File: config.mk
export PLATFORM = ihp-sg13g2
export DESIGN_NAME = fetch_stage
export DESIGN_NICKNAME = d
export VERILOG_FILES = /design/src/rtl/fetch_stage.sv
export SDC_FILE = /design/constraint.sdc
export NUM_CORES = 1
export LEC_CHECK = 0
export ABC_AREA = 1
export ABC_CLOCK_PERIOD_IN_PS = 2029
export BUFFER_PORTS_ARGS = -buffer_cell sg13g2_buf_1
export CORE_MARGIN = 20
export CORE_UTILIZATION = 57
export CTS_BUF_LIST = sg13g2_buf_8
export DETAILED_ROUTE_END_ITERATION = 8
export PLACE_DENSITY = 0.88
export SYNTH_ARGS = -nofsm -noshare
export SYNTH_HDL_FRONTEND = slang
export SYNTH_SLANG_ARGS = --single-unit
File: constraint.sdc
create_clock -name clk -period 2.03 [get_ports clk]
set_input_delay 0.3045 -clock clk [delete_from_list [all_inputs] [get_ports clk]]
set_output_delay 0.3045 -clock clk [all_outputs]
set_load 0.01 [all_outputs]
File: src/rtl/fetch_stage.sv
// Instruction-fetch stage with IF/ID pipeline register.
// Owns the PC, start/halt sequencing and the post-HALT drain that raises done.
module fetch_stage #(
  parameter int              IW           = 9,
  parameter int              PCW          = 10,
  parameter logic [PCW-1:0]  RESET_PC     = '0,
  parameter logic [IW-1:0]   HALT_INSTR   = 9'h1FF,
  parameter int              DRAIN_CYCLES = 3
) (
  input  logic           clk,
  input  logic           reset,
  input  logic           start,
  input  logic           stall,
  input  logic           branch_taken,
  input  logic [PCW-1:0] branch_target,
  output logic [PCW-1:0] imem_addr,
  input  logic [IW-1:0]  imem_data,
  output logic           if_id_valid,
  output logic [IW-1:0]  if_id_instr,
  output logic [PCW-1:0] if_id_pc,
  output logic [2:0]     if_id_rs,
  output logic [2:0]     if_id_rd,
  output logic           done
);

  localparam int CNTW = (DRAIN_CYCLES < 2) ? 1 : $clog2(DRAIN_CYCLES + 1);

  typedef enum logic [1:0] {
    S_IDLE  = 2'd0,
    S_RUN   = 2'd1,
    S_DRAIN = 2'd2,
    S_DONE  = 2'd3
  } state_t;

  state_t          state_q, state_d;
  logic [PCW-1:0]  pc_q, pc_d;
  logic            vld_q, vld_d;
  logic [IW-1:0]   instr_q, instr_d;
  logic [PCW-1:0]  ifpc_q, ifpc_d;
  logic [CNTW-1:0] cnt_q, cnt_d;
  logic            done_q, done_d;

  always_ff @(posedge clk or posedge reset) begin
    if (reset) begin
      state_q <= S_IDLE;
      pc_q    <= RESET_PC;
      vld_q   <= 1'b0;
      instr_q <= '0;
      ifpc_q  <= '0;
      cnt_q   <= '0;
      done_q  <= 1'b0;
    end else begin
      state_q <= state_d;
      pc_q    <= pc_d;
      vld_q   <= vld_d;
      instr_q <= instr_d;
      ifpc_q  <= ifpc_d;
      cnt_q   <= cnt_d;
      done_q  <= done_d;
    end
  end

  always_comb begin
    state_d = state_q;
    pc_d    = pc_q;
    vld_d   = vld_q;
    instr_d = instr_q;
    ifpc_d  = ifpc_q;
    cnt_d   = cnt_q;
    done_d  = done_q;

    unique case (state_q)
      S_IDLE: begin
        if (start) state_d = S_RUN;
      end

      S_RUN: begin
        // A redirect must win over stall, otherwise a stalled wrong-path fetch would stick.
        if (branch_taken) begin
          pc_d    = branch_target;
          vld_d   = 1'b0;
          instr_d = '0;
          ifpc_d  = '0;
        end else if (!stall) begin
          vld_d   = 1'b1;
          instr_d = imem_data;
          ifpc_d  = pc_q;
          if (imem_data == HALT_INSTR) begin
            cnt_d   = '0;
            state_d = S_DRAIN;
          end else begin
            pc_d = pc_q + 1'b1;
          end
        end
      end

      S_DRAIN: begin
        if (branch_taken) begin
          pc_d    = branch_target;
          vld_d   = 1'b0;
          instr_d = '0;
          ifpc_d  = '0;
          cnt_d   = '0;
          state_d = S_RUN;
        end else if (!stall) begin
          vld_d   = 1'b0;
          instr_d = '0;
          ifpc_d  = '0;
          // The counter value is checked before incrementing, giving 1 + DRAIN_CYCLES cycles.
          if (cnt_q == CNTW'(DRAIN_CYCLES)) begin
            done_d  = 1'b1;
            state_d = S_DONE;
          end else begin
            cnt_d = cnt_q + 1'b1;
          end
        end
      end

      S_DONE: begin
        if (start) begin
          pc_d    = RESET_PC;
          done_d  = 1'b0;
          state_d = S_RUN;
        end
      end

      default: state_d = S_IDLE;
    endcase
  end

  assign imem_addr   = pc_q;
  assign if_id_valid = vld_q;
  assign if_id_instr = instr_q;
  assign if_id_pc    = ifpc_q;
  assign if_id_rs    = instr_q[2:0];
  assign if_id_rd    = instr_q[5:3];
  assign done        = done_q;

endmodule
==> Word-level counts from Yosys, hierarchy flattened <==
Index checks and enable logic that the tools add are counted.
{ "totals": {"ff_bits": 35, "out_inout_bits": 37} }
{ "classes": {"n_mux": 41, "n_eq_ne": 19, "n_addsub": 2, "n_reduce_logical": 10} }
{ "ops": {"columns": ["cell", "count"], "rows": [
  ["10-bit 2-to-1 mux", 9],
  ["9-bit 2-to-1 mux", 4],
  ["10-bit case mux with 3 select lines", 1],
  ["2-bit 2-to-1 mux", 13],
  ["10-bit case mux with 2 select lines", 1],
  ["9-bit case mux with 2 select lines", 1],
  ["2-bit != test, second input constant", 8],
  ["3-bit != test, second input constant", 5],
  ["6-bit AND reduction", 2],
  ["10-bit by 1-bit adder with 10-bit output, second input constant", 1],
  ["5-bit AND reduction", 2],
  ["9-bit == test, second input constant", 1],
  ["1-bit 2-to-1 mux", 8],
  ["2-bit == test, second input constant", 3],
  ["2-bit case mux with 3 select lines", 1],
  ["1-bit case mux with 2 select lines", 2],
  ["2-bit case mux with 2 select lines", 1],
  ["2-bit nonzero test", 2],
  ["3-bit AND reduction", 1],
  ["3-bit nonzero test", 1],
  ["2-bit by 1-bit adder with 2-bit output, second input constant", 1],
  ["2-bit by 1-bit == test with 1-bit output, second input constant", 1],
  ["2-bit logical NOT", 1],
  ["2-bit by 1-bit != test with 1-bit output, second input constant", 1],
  ["2-bit OR reduction", 1]
]} }

==> Longest topological paths before layout <==
Gate-level depths: netlist of the first run.
{ "depth": {"depth_word": 5, "ltp_mapped": 10} }

==> Worst setup path before layout of the first run <==
Ideal clock, no wire load.
{ "synth_timing": {"path_type": "in2reg", "from": "input port imem_data[5]", "to": "register pc_q[8] (netlist: imem_addr[8])", "n_path_buf": 1, "arrival_ns": 0.904, "setup_time_ns": 0.127, "path_stages": 9, "slack_ns": 0.999, "path_cell_list": "nand2_1 nor2_1 nand3_1 nand2_1 nand2_1 nand2_2 buf_2 nor2b_1 a22oi_1"} }
{ "synth_via": {"elab_chain_len": 3} }
{ "synth_rtl": {"columns": ["element", "line", "source"], "rows": [
  ["start: declaration", "17", "input logic [IW-1:0] imem_data,"],
  ["9-bit == test", "88", "if (imem_data == HALT_INSTR) begin"],
  ["3-bit != test (no line)", null, null],
  ["5-bit AND reduction (no line)", null, null],
  ["end signal: assignment", "54", "pc_q <= pc_d;"],
  ["end: declaration", "36", "logic [PCW-1:0] pc_q, pc_d;"]
]} }
No other way between the ends.
A chain may end at the register's enable or synchronous reset.

==> Final worst setup path of the first run <==
{ "layout_timing": {"from": "register state_q[0]", "to": "register ifpc_q[1] (netlist: if_id_pc[1])"} }
{ "layout_via": {"elab_chain_len": 3, "elab_cells_between_ends": 7} }
{ "layout_rtl": {"columns": ["element", "line", "source"], "rows": [
  ["start: declaration", "35", "state_t state_q, state_d;"],
  ["start signal: assignment", "53", "state_q <= state_d;"],
  ["2-bit by 1-bit == test with 1-bit output / 2-bit == test (equally long branches)", "72", "unique case (state_q)"],
  ["3-bit != test (no line) / 2-bit nonzero test (equally long branches)", null, null],
  ["3-bit AND reduction (no line)", null, null],
  ["end signal: assignment", "57", "ifpc_q <= ifpc_d;"],
  ["end: declaration", "39", "logic [PCW-1:0] ifpc_q, ifpc_d;"]
]} }
Several ways; a longest one is shown, not always the timed one.

==> metrics, run 1 <==
max-slew violations=0; drt pass-1 iters=4; # rows=19; Mapped Area=around 3200 um2; initial antenna violation count=0; Max Clock Skew=approximately 0.0018 ns; clock sinks=35; Max Root-Sink Buffers=2; largest net degree at the start of global routing=9; die width=roughly 110 um; commonest non-fill, non-tap cells in the layout=buf_1, nand2_1, inv_1; n_diodes=0; required time of the critical path=around 2.1 ns; final worst path period share=67.1%; Leakage Power=approximately 110 nW; Tapcells=0; Worst R2R Setup Slack=roughly 0.67 ns; initial core utilization=between 50% and 60%; Power Total=approximately 2.7 mW; critical path startpoint=state_q[0]; die area=13200 um2; pwr/cell area=~710 nW/um2; port bufs=60; DR WL/cell=about 22 um; gpl congestion=around 0.48; Post-Syn Instances=220; Hold-fix buffers, CTS=0; synth warn=1; post-CTS sizing=0; length of routed wiring on Metal2=3630 um; CTS tree=done; Metal4 wire length=approximately 150 um; first-pass GRT wire length=roughly 10000 um; max_slew headroom=between 80% and 90%; Detailed Route WL=6360 um; Setup CP Type=flip-flop to flip-flop; TNS Setup=0 ns; drt first-iter violations=62; fmax=about 730 MHz; syn nets=244; gr usage total=7.11%; final setup vio count=0; share of cells above drive strength 1=between 5 and 6%; hold crit path type=flip-flop to flip-flop; vias in the first global route=1558; Root Buffer Master=buf_8; IO Count=just over 60; nets=about 320; global route overflow=0; max-fanout violation count=0; Slew @ Worst Pin=about 0.34 ns; synthesis-stage register bit count=35; Max VDD drop=~0.0053 V; RSZ-0062 raised after global routing=no; Worst Path Max Fanout=8; max_cap viols=0; Netlist cell types=22; HPWL Detailed=between 5000 and 6000 um; final worst path period need=~1.4 ns; H-tree levels=3; Reg area=between 1500 and 2000 um2; Num CTS Buffers=9; startpoint types=flip-flop; Clk Latency, worst-skew pair=between 0.15 and 0.2 ns; DRC viols=0; Setup Buffers After CTS=0; syn_area_per_cell=14.5 um2; clock-pin slew of the registers on the worst-case setup and hold paths=0.03 ns; Worst Path Arrival=~1.4 ns; Syn-to-layout area delta=21.4%; status=finished clean; Final Hold Fails=0; Die Y-Extent=roughly 110 um; area of the multi-input gates=roughly 1200 um2; Routed Antenna Nets=0; core area=5340 um2; Layout fillers=approximately 270; total vias in the final route=between 1500 and 2000; reg2reg start=state_q[0]; crit path capture type=flip-flop; HP Start=if_id_pc[6]; routed length on Metal3=approximately 2600 um; final core utilization=between 70% and 80%; sequential share of the synthesized area=a little over half; Via density=roughly 5.4; commonest non-fill, non-tap cell in the layout=buf_1
sequential cells by signal (all words and copies together), names as in the netlist:
register / cells
cnt_q: 2
done: 1
if_id_instr: 9
if_id_pc: 10
if_id_valid: 1
imem_addr: 10
state_q: 2
cells in the mapped netlist:
cell type	instances	area, um2
a21o_1	2	25.4
a21oi_1	15	136
a22oi_1	6	65.1
and3_1	1	12.7
buf_1	10	72.6
buf_2	1	9.07
dfrbpq_1	35	1710
inv_1	32	174
inv_2	1	7.26
inv_4	1	10.9
nand2_1	55	399
nand2_2	2	21.8
nand2b_1	2	18.1
nand3_1	9	81.6
nor2_1	12	87.1
nor2_2	1	10.9
nor2b_1	3	27.2
nor2b_2	1	12.7
nor3_1	1	9.07
nor3_2	1	16.3
o21ai_1	28	254
xor2_1	1	14.5
kinds of logic (layout without fill, tap and decap cells):
| family | Yosys count | after routing | synth area share [%] |
|---|---|---|---|
| XOR/XNOR | 1 | 1 | 0.456 |
| AND/OR/NAND/NOR | 88 | 88 | 21.9 |
| AO/OA/AOI/OAI | 51 | 51 | 15.1 |
| flip-flops | 35 | 35 | 53.9 |
| buffers and inverters | 45 | 120 | 8.61 |
final cells by class:
| class | instances | area share, % |
|---|---|---|
| sequential | 35 | 44.4 |
| multi-input combinational | 140 | 30.9 |
| timing repair buffer | 72 | 13.5 |
| clock buffer | 9 | 5.50 |
| inverter | 34 | 4.98 |
| clock inverter | 5 | 0.705 |
per-stage QoR:
stage                     hold slack, ns  worst slack (ns)  cells  instance area [um2]
after global routing               0.298             0.565    295                 3860
after CTS                          0.286             0.681    295                 3860
after detailed placement           0.279             0.683    281                 3620
final                              0.285             0.669    295                 3860
after global placement             0.271             0.706    281                 3620
after floorplan                    0.271             0.910    220                 3180
report_power, final:
group	internal, mW	switching (mW)
clock	0.332	0.190
combinational	0.285	0.514
sequential	1.31	0.113
layer usage:
metal / up-vias / part of all wire, % / track usage [%]
Metal1: 874 / - / -
Metal2: 678 / 57 / 19.5
Metal3: 28 / 41 / 10.1
Metal4: 0 / 2.4 / 0
Metal5: - / 0 / 0
critical path: stages (launching register included):
cell and delay [ns]:
dfrbpq_1 0.22, nor2b_1 0.24, nor2_1 0.12, inv_1 0.06, nand2_1 0.16, buf_1 0.18
buf_1 0.15, nand2_1 0.06, o21ai_1 0.05
worst paths after layout:
kind                             endpoint  cells after the start
setup / recovery              if_id_pc[1]                      8
max in group asynchronous     if_id_pc[5]                      4
setup reg to reg              if_id_pc[1]                      8
hold reg to reg               if_id_pc[6]                      2
min in group asynchronous  if_id_instr[3]                      2
hold / removal                if_id_pc[6]                      2
(Power assumes the default switching activity.)
==> run 2: changes to the inputs <==
--- a/config.mk
+++ b/config.mk
@@ -6,13 +6,13 @@
 export NUM_CORES = 1
 export LEC_CHECK = 0
 export ABC_AREA = 1
-export ABC_CLOCK_PERIOD_IN_PS = 2029
+export ABC_CLOCK_PERIOD_IN_PS = 1280
 export BUFFER_PORTS_ARGS = -buffer_cell sg13g2_buf_1
 export CORE_MARGIN = 20
-export CORE_UTILIZATION = 57
+export CORE_UTILIZATION = 53
 export CTS_BUF_LIST = sg13g2_buf_8
 export DETAILED_ROUTE_END_ITERATION = 8
-export PLACE_DENSITY = 0.88
+export PLACE_DENSITY = 0.82
 export SYNTH_ARGS = -nofsm -noshare
 export SYNTH_HDL_FRONTEND = slang
 export SYNTH_SLANG_ARGS = --single-unit
==> constraint.sdc (replaced) <==
create_clock -name clk -period 1.28 [get_ports clk]
set_input_delay 0.192 -clock clk [delete_from_list [all_inputs] [get_ports clk]]
set_output_delay 0.192 -clock clk [all_outputs]
set_load 0.01 [all_outputs]
==> run 2 against run 1 <==
Effect of this change: clock skew increased by 0.0011 ns; sequential power is 58% higher; combinational power rose by 68%; clock-buffer cell count unchanged; fmax is 17% higher; total power is 61% higher; critical path depth fell by 1; routed wire length down 1.6%; register-to-register slack worse by 0.56 ns; global-route usage shrank 0.60 points; largest power group unchanged.
==> metrics, run 2 (synthesis gave the netlist of run 1 again) <==
die width=117 um; TNS Setup=0 ns; largest net degree at the start of global routing=9; Final Hold Fails=0; share of cells above drive strength 1=between 6 and 7%; HPWL Detailed=roughly 5200 um; DRC viols=0; # rows=19; RSZ-0062 raised after global routing=no; commonest non-fill, non-tap cell in the layout=buf_1; die area=13800 um2; initial antenna violation count=0; final setup vio count=0; crit path capture type=flip-flop; Setup Buffers After CTS=0; fmax=between 800 and 900 MHz; gr usage total=approximately 6.5%; Worst Path Max Fanout=7; post-CTS sizing=0; HP Start=start; hold crit path type=input pin to flip-flop; Clk Latency, worst-skew pair=between 0.15 and 0.2 ns; final worst path period need=about 1.2 ns; max-fanout violation count=0; Comb power frac=between 30% and 40%; total vias in the final route=around 1600; Worst Path Arrival=1.21 ns; Tapcells=0; reg2reg path depth=7; hold path depth=2; max_slew headroom=about nine tenths; Detailed Route WL=approximately 6300 um; CTS tree=done; drt first-iter violations=approximately 110; port bufs=60; Max Root-Sink Buffers=2; Slew @ Worst Pin=~0.23 ns; Num CTS Buffers=9; Max Clock Skew=0.00290 ns; gpl congestion=between 0.5 and 0.6; dpl cells=about 290; first-pass GRT wire length=around 10000 um; initial core utilization=between 50% and 60%; clock power share=a little under a fifth; IO Count=61; global route overflow=0; final core utilization=70.8%; reg2reg start=state_q[0]; Max VDD drop=roughly 0.005 V; Hold-fix buffers, CTS=0; drt pass-1 iters=4; pwr/cell area=about 1100 nW/um2; Root Buffer Master=buf_8; Via density=roughly 5.4; vias in the first global route=around 1600; H-tree levels=3; Worst R2R Setup Slack=around 0.11 ns; required time of the critical path=~1.3 ns; final worst path period share=91.3%; clock sinks=35; clock-pin slew of the registers on the worst-case setup and hold paths=0.03 ns; Hold EP=done; n_diodes=0; core area=5550 um2; max-slew violations=0; Reg-to-Reg End=if_id_pc[9]; Power Total=around 4.4 mW; Setup CP Type=flip-flop to flip-flop; commonest non-fill, non-tap cells in the layout=buf_1, nand2_1, inv_1; Leakage Power=approximately 120 nW; Pint=approximately 3.1 mW; NetSw=roughly 1.3 mW; DR WL/cell=~21 um; Routed Antenna Nets=0; Die Y-Extent=roughly 120 um; startpoint types=flip-flop; sequential share of power=between 50% and 60%; Sw Ratio=between 20 and 30%; status=finished clean; Finished Layout Cells=300; Syn-to-layout area delta=23.6%; max_cap viols=0; nets=321
run 2: cell types whose count changed in the layout (fill, tap and decap cells not counted), sizes merged:
cell  change
buf       +5
run 2: layout make-up:
type                            instances  area, um2
Sequential cell                        35       1710
Fill cell                             289       1620
Multi-Input combinational cell        140       1190
Timing Repair Buffer                   77        591
Clock buffer                            9        212
Inverter                               34        192
Clock inverter                          5       27.2
run 2: how the worst max path moves through the flow:
stage	from	endpoint	depth (start not counted)
after floorplan	imem_addr[1]	imem_addr[9]	8
after global placement	imem_data[1]	imem_addr[2]	10
after detailed placement	state_q[0]	if_id_pc[9]	7
after CTS	state_q[0]	if_id_pc[9]	7
after global routing	state_q[0]	if_id_pc[9]	7
final	state_q[0]	if_id_pc[9]	7
run 2: critical path, cell delays in order, from the launching register on:
cell	delay [ns]
dfrbpq_1	0.22
nor2b_1	0.26
nor2_1	0.11
inv_1	0.07
nand2_1	0.11
buf_1	0.16
nand2_1	0.06
o21ai_1	0.05
run 2: through the flow:
step | hold WS, ns | worst slack [ns] | area, um2
after detailed placement | 0.278 | 0.127 | 3690
after global placement | 0.277 | 0.181 | 3690
final | 0.211 | 0.112 | 3930
after CTS | 0.204 | 0.124 | 3930
after floorplan | 0.264 | 0.255 | 3180
after global routing | 0.212 | 0.0105 | 3930
run 2: per-layer routing:
metal	GRT usage [%]	wire, um	up-vias
Metal2	17.0	3410	712
Metal1	-	-	881
Metal3	9.95	2750	27
Metal5	0	0	-
Metal4	0	102	0
run 2: power groups by stage:
| stage | logic (mW) | registers (mW) | clock network [mW] |
|---|---|---|---|
| 2_1_floorplan | 0.775 | 2.31 | 0 |
| 3_3_place_gp | 1.34 | 2.24 | 0 |
| 3_5_place_dp | 1.35 | 2.25 | 0 |
| 4_1_cts | 1.37 | 2.24 | 0.838 |
| 5_1_grt | 1.52 | 2.27 | 0.889 |
| 6_report | 1.34 | 2.24 | 0.825 |
==> run 3: changes to the inputs <==
==> constraint.sdc (replaced) <==
create_clock -name clk -period 1.28 [get_ports clk]
set_input_delay 0 -clock clk [delete_from_list [all_inputs] [get_ports clk]]
set_output_delay 0 -clock clk [all_outputs]
set_load 0.01 [all_outputs]
==> run 3 against run 2 <==
Effect of this change: sequential power about the same; setup slack improved by 0.023 ns; sequential cell count unchanged; via count decreased by 3.1%; clock skew increased by 0.00074 ns; critical endpoint is now imem_addr[9]; highest routed layer unchanged.
==> metrics, run 3 (synthesis gave the netlist of run 1 again) <==
first-pass GRT wire length=around 10000 um; RSZ-0062 raised after global routing=no; Setup CP Type=flip-flop to flip-flop; Final Hold Fails=0; max-fanout violation count=0; Worst Path Arrival=approximately 1.2 ns; gpl congestion=0.527; HPWL Detailed=around 5000 um; Die Y-Extent=approximately 120 um; final worst path period need=1.15 ns; global route overflow=0; Hold-fix buffers, CTS=0; nets=~320; clock-pin slew of the registers on the worst-case setup and hold paths=about 0.030 ns; required time of the critical path=roughly 1.3 ns; Power Total=between 4 and 5 mW; drt first-iter violations=75; max-slew violations=0; commonest non-fill, non-tap cell in the layout=buf_1; Num CTS Buffers=9; # rows=19; drt pass-1 iters=4; core area=roughly 5600 um2; post-CTS sizing=0; initial core utilization=between 50% and 60%; gr usage total=between 6 and 7%; Max Clock Skew=between 0.003 and 0.004 ns; share of cells above drive strength 1=under 10%; DRC viols=0; CTS tree=done; Worst Path Max Fanout=5; IO Count=between 60 and 70; Max VDD drop=about 0.0082 V; vias in the first global route=1600; port bufs=60; status=finished clean; max_slew headroom=91.4%; max_cap viols=0; Routed Antenna Nets=0; Slew @ Worst Pin=0.217 ns; TNS Setup=0 ns; final worst path period share=roughly nine tenths; placed cell area=about 3700 um2; DR WL/cell=about 21 um; crit path capture type=flip-flop; n_diodes=0; die width=about 120 um; Setup Buffers After CTS=0; Detailed Route WL=between 6000 and 7000 um; final core utilization=a little over two thirds; clock sinks=35; commonest non-fill, non-tap cells in the layout=buf_1, nand2_1, inv_1; H-tree levels=3; initial antenna violation count=0; Root Buffer Master=buf_8; largest net degree at the start of global routing=9; total vias in the final route=approximately 1600; final setup vio count=0; die area=roughly 14000 um2; fmax=around 870 MHz; final instance area=between 3000 and 4000 um2; Min Hold Slack=between 0.015 and 0.02 ns; Via density=~5.3; Leakage Power=roughly 120 nW; Tapcells=0; Syn-to-layout area delta=22.6%; startpoint types=flip-flop; hold crit path type=input pin to flip-flop; pwr/cell area=approximately 1100 nW/um2; Max Root-Sink Buffers=2; Clk Latency, worst-skew pair=0.17 ns
==> run 3: changes by cell type in the layout (fill, tap and decap cells not counted) <==
cell,before,now
buf_4,2,1
buf_1,73,72
buf_2,1,0
==> run 3: report_power, final <==
| part | switching [mW] | internal, mW |
|---|---|---|
| clock network | 0.305 | 0.527 |
| logic | 0.820 | 0.492 |
| registers | 0.179 | 2.07 |
==> run 3: worst paths after layout <==
kind,from,cells after the start,end,slack [ns]
worst max register to register,imem_addr[0],8,imem_addr[9],0.13
max in group asynchronous,reset,3,if_id_pc[3],0.85
worst min register to register,if_id_pc[3],2,if_id_pc[3],0.28
worst max-delay path,imem_addr[0],8,imem_addr[9],0.13
worst min-delay path,imem_data[4],3,if_id_instr[4],0.02
min in group asynchronous,reset,2,cnt_q[1],0.15
==> run 3: routing by layer <==
layer	wire length (um)	GRT usage [%]	share of wire, %	vias to the layer above
Metal1	-	-	-	877
Metal3	2830	10.5	45	18
Metal5	0	0	0	-
Metal4	78	0	1.2	0
Metal2	3410	16.9	54	674
==> run 3: stage by stage <==
step / worst slack [ns] / cells
final: 0.135 / 297
after global routing: 0.0156 / 297
after CTS: 0.141 / 297
after detailed placement: 0.148 / 283
after global placement: 0.188 / 283
after floorplan: 0.255 / 220
==> run 3: final cells by class <==
cell class	count	area, um2
clock buffers	9	212
flip-flops and latches	35	1710
fillers	279	1650
inverters	34	192
multi-input cells	140	1190
repair buffers	74	561
clock inverters	5	27.2
==> run 3: critical path, stage by stage, from the launching register on <==
cell	delay, ns
dfrbpq_1	0.24
nand2_2	0.09
nor3_2	0.12
nand3_1	0.16
nor2b_2	0.09
nand3_1	0.14
nand2_1	0.06
nand2_1	0.05
a21oi_1	0.06
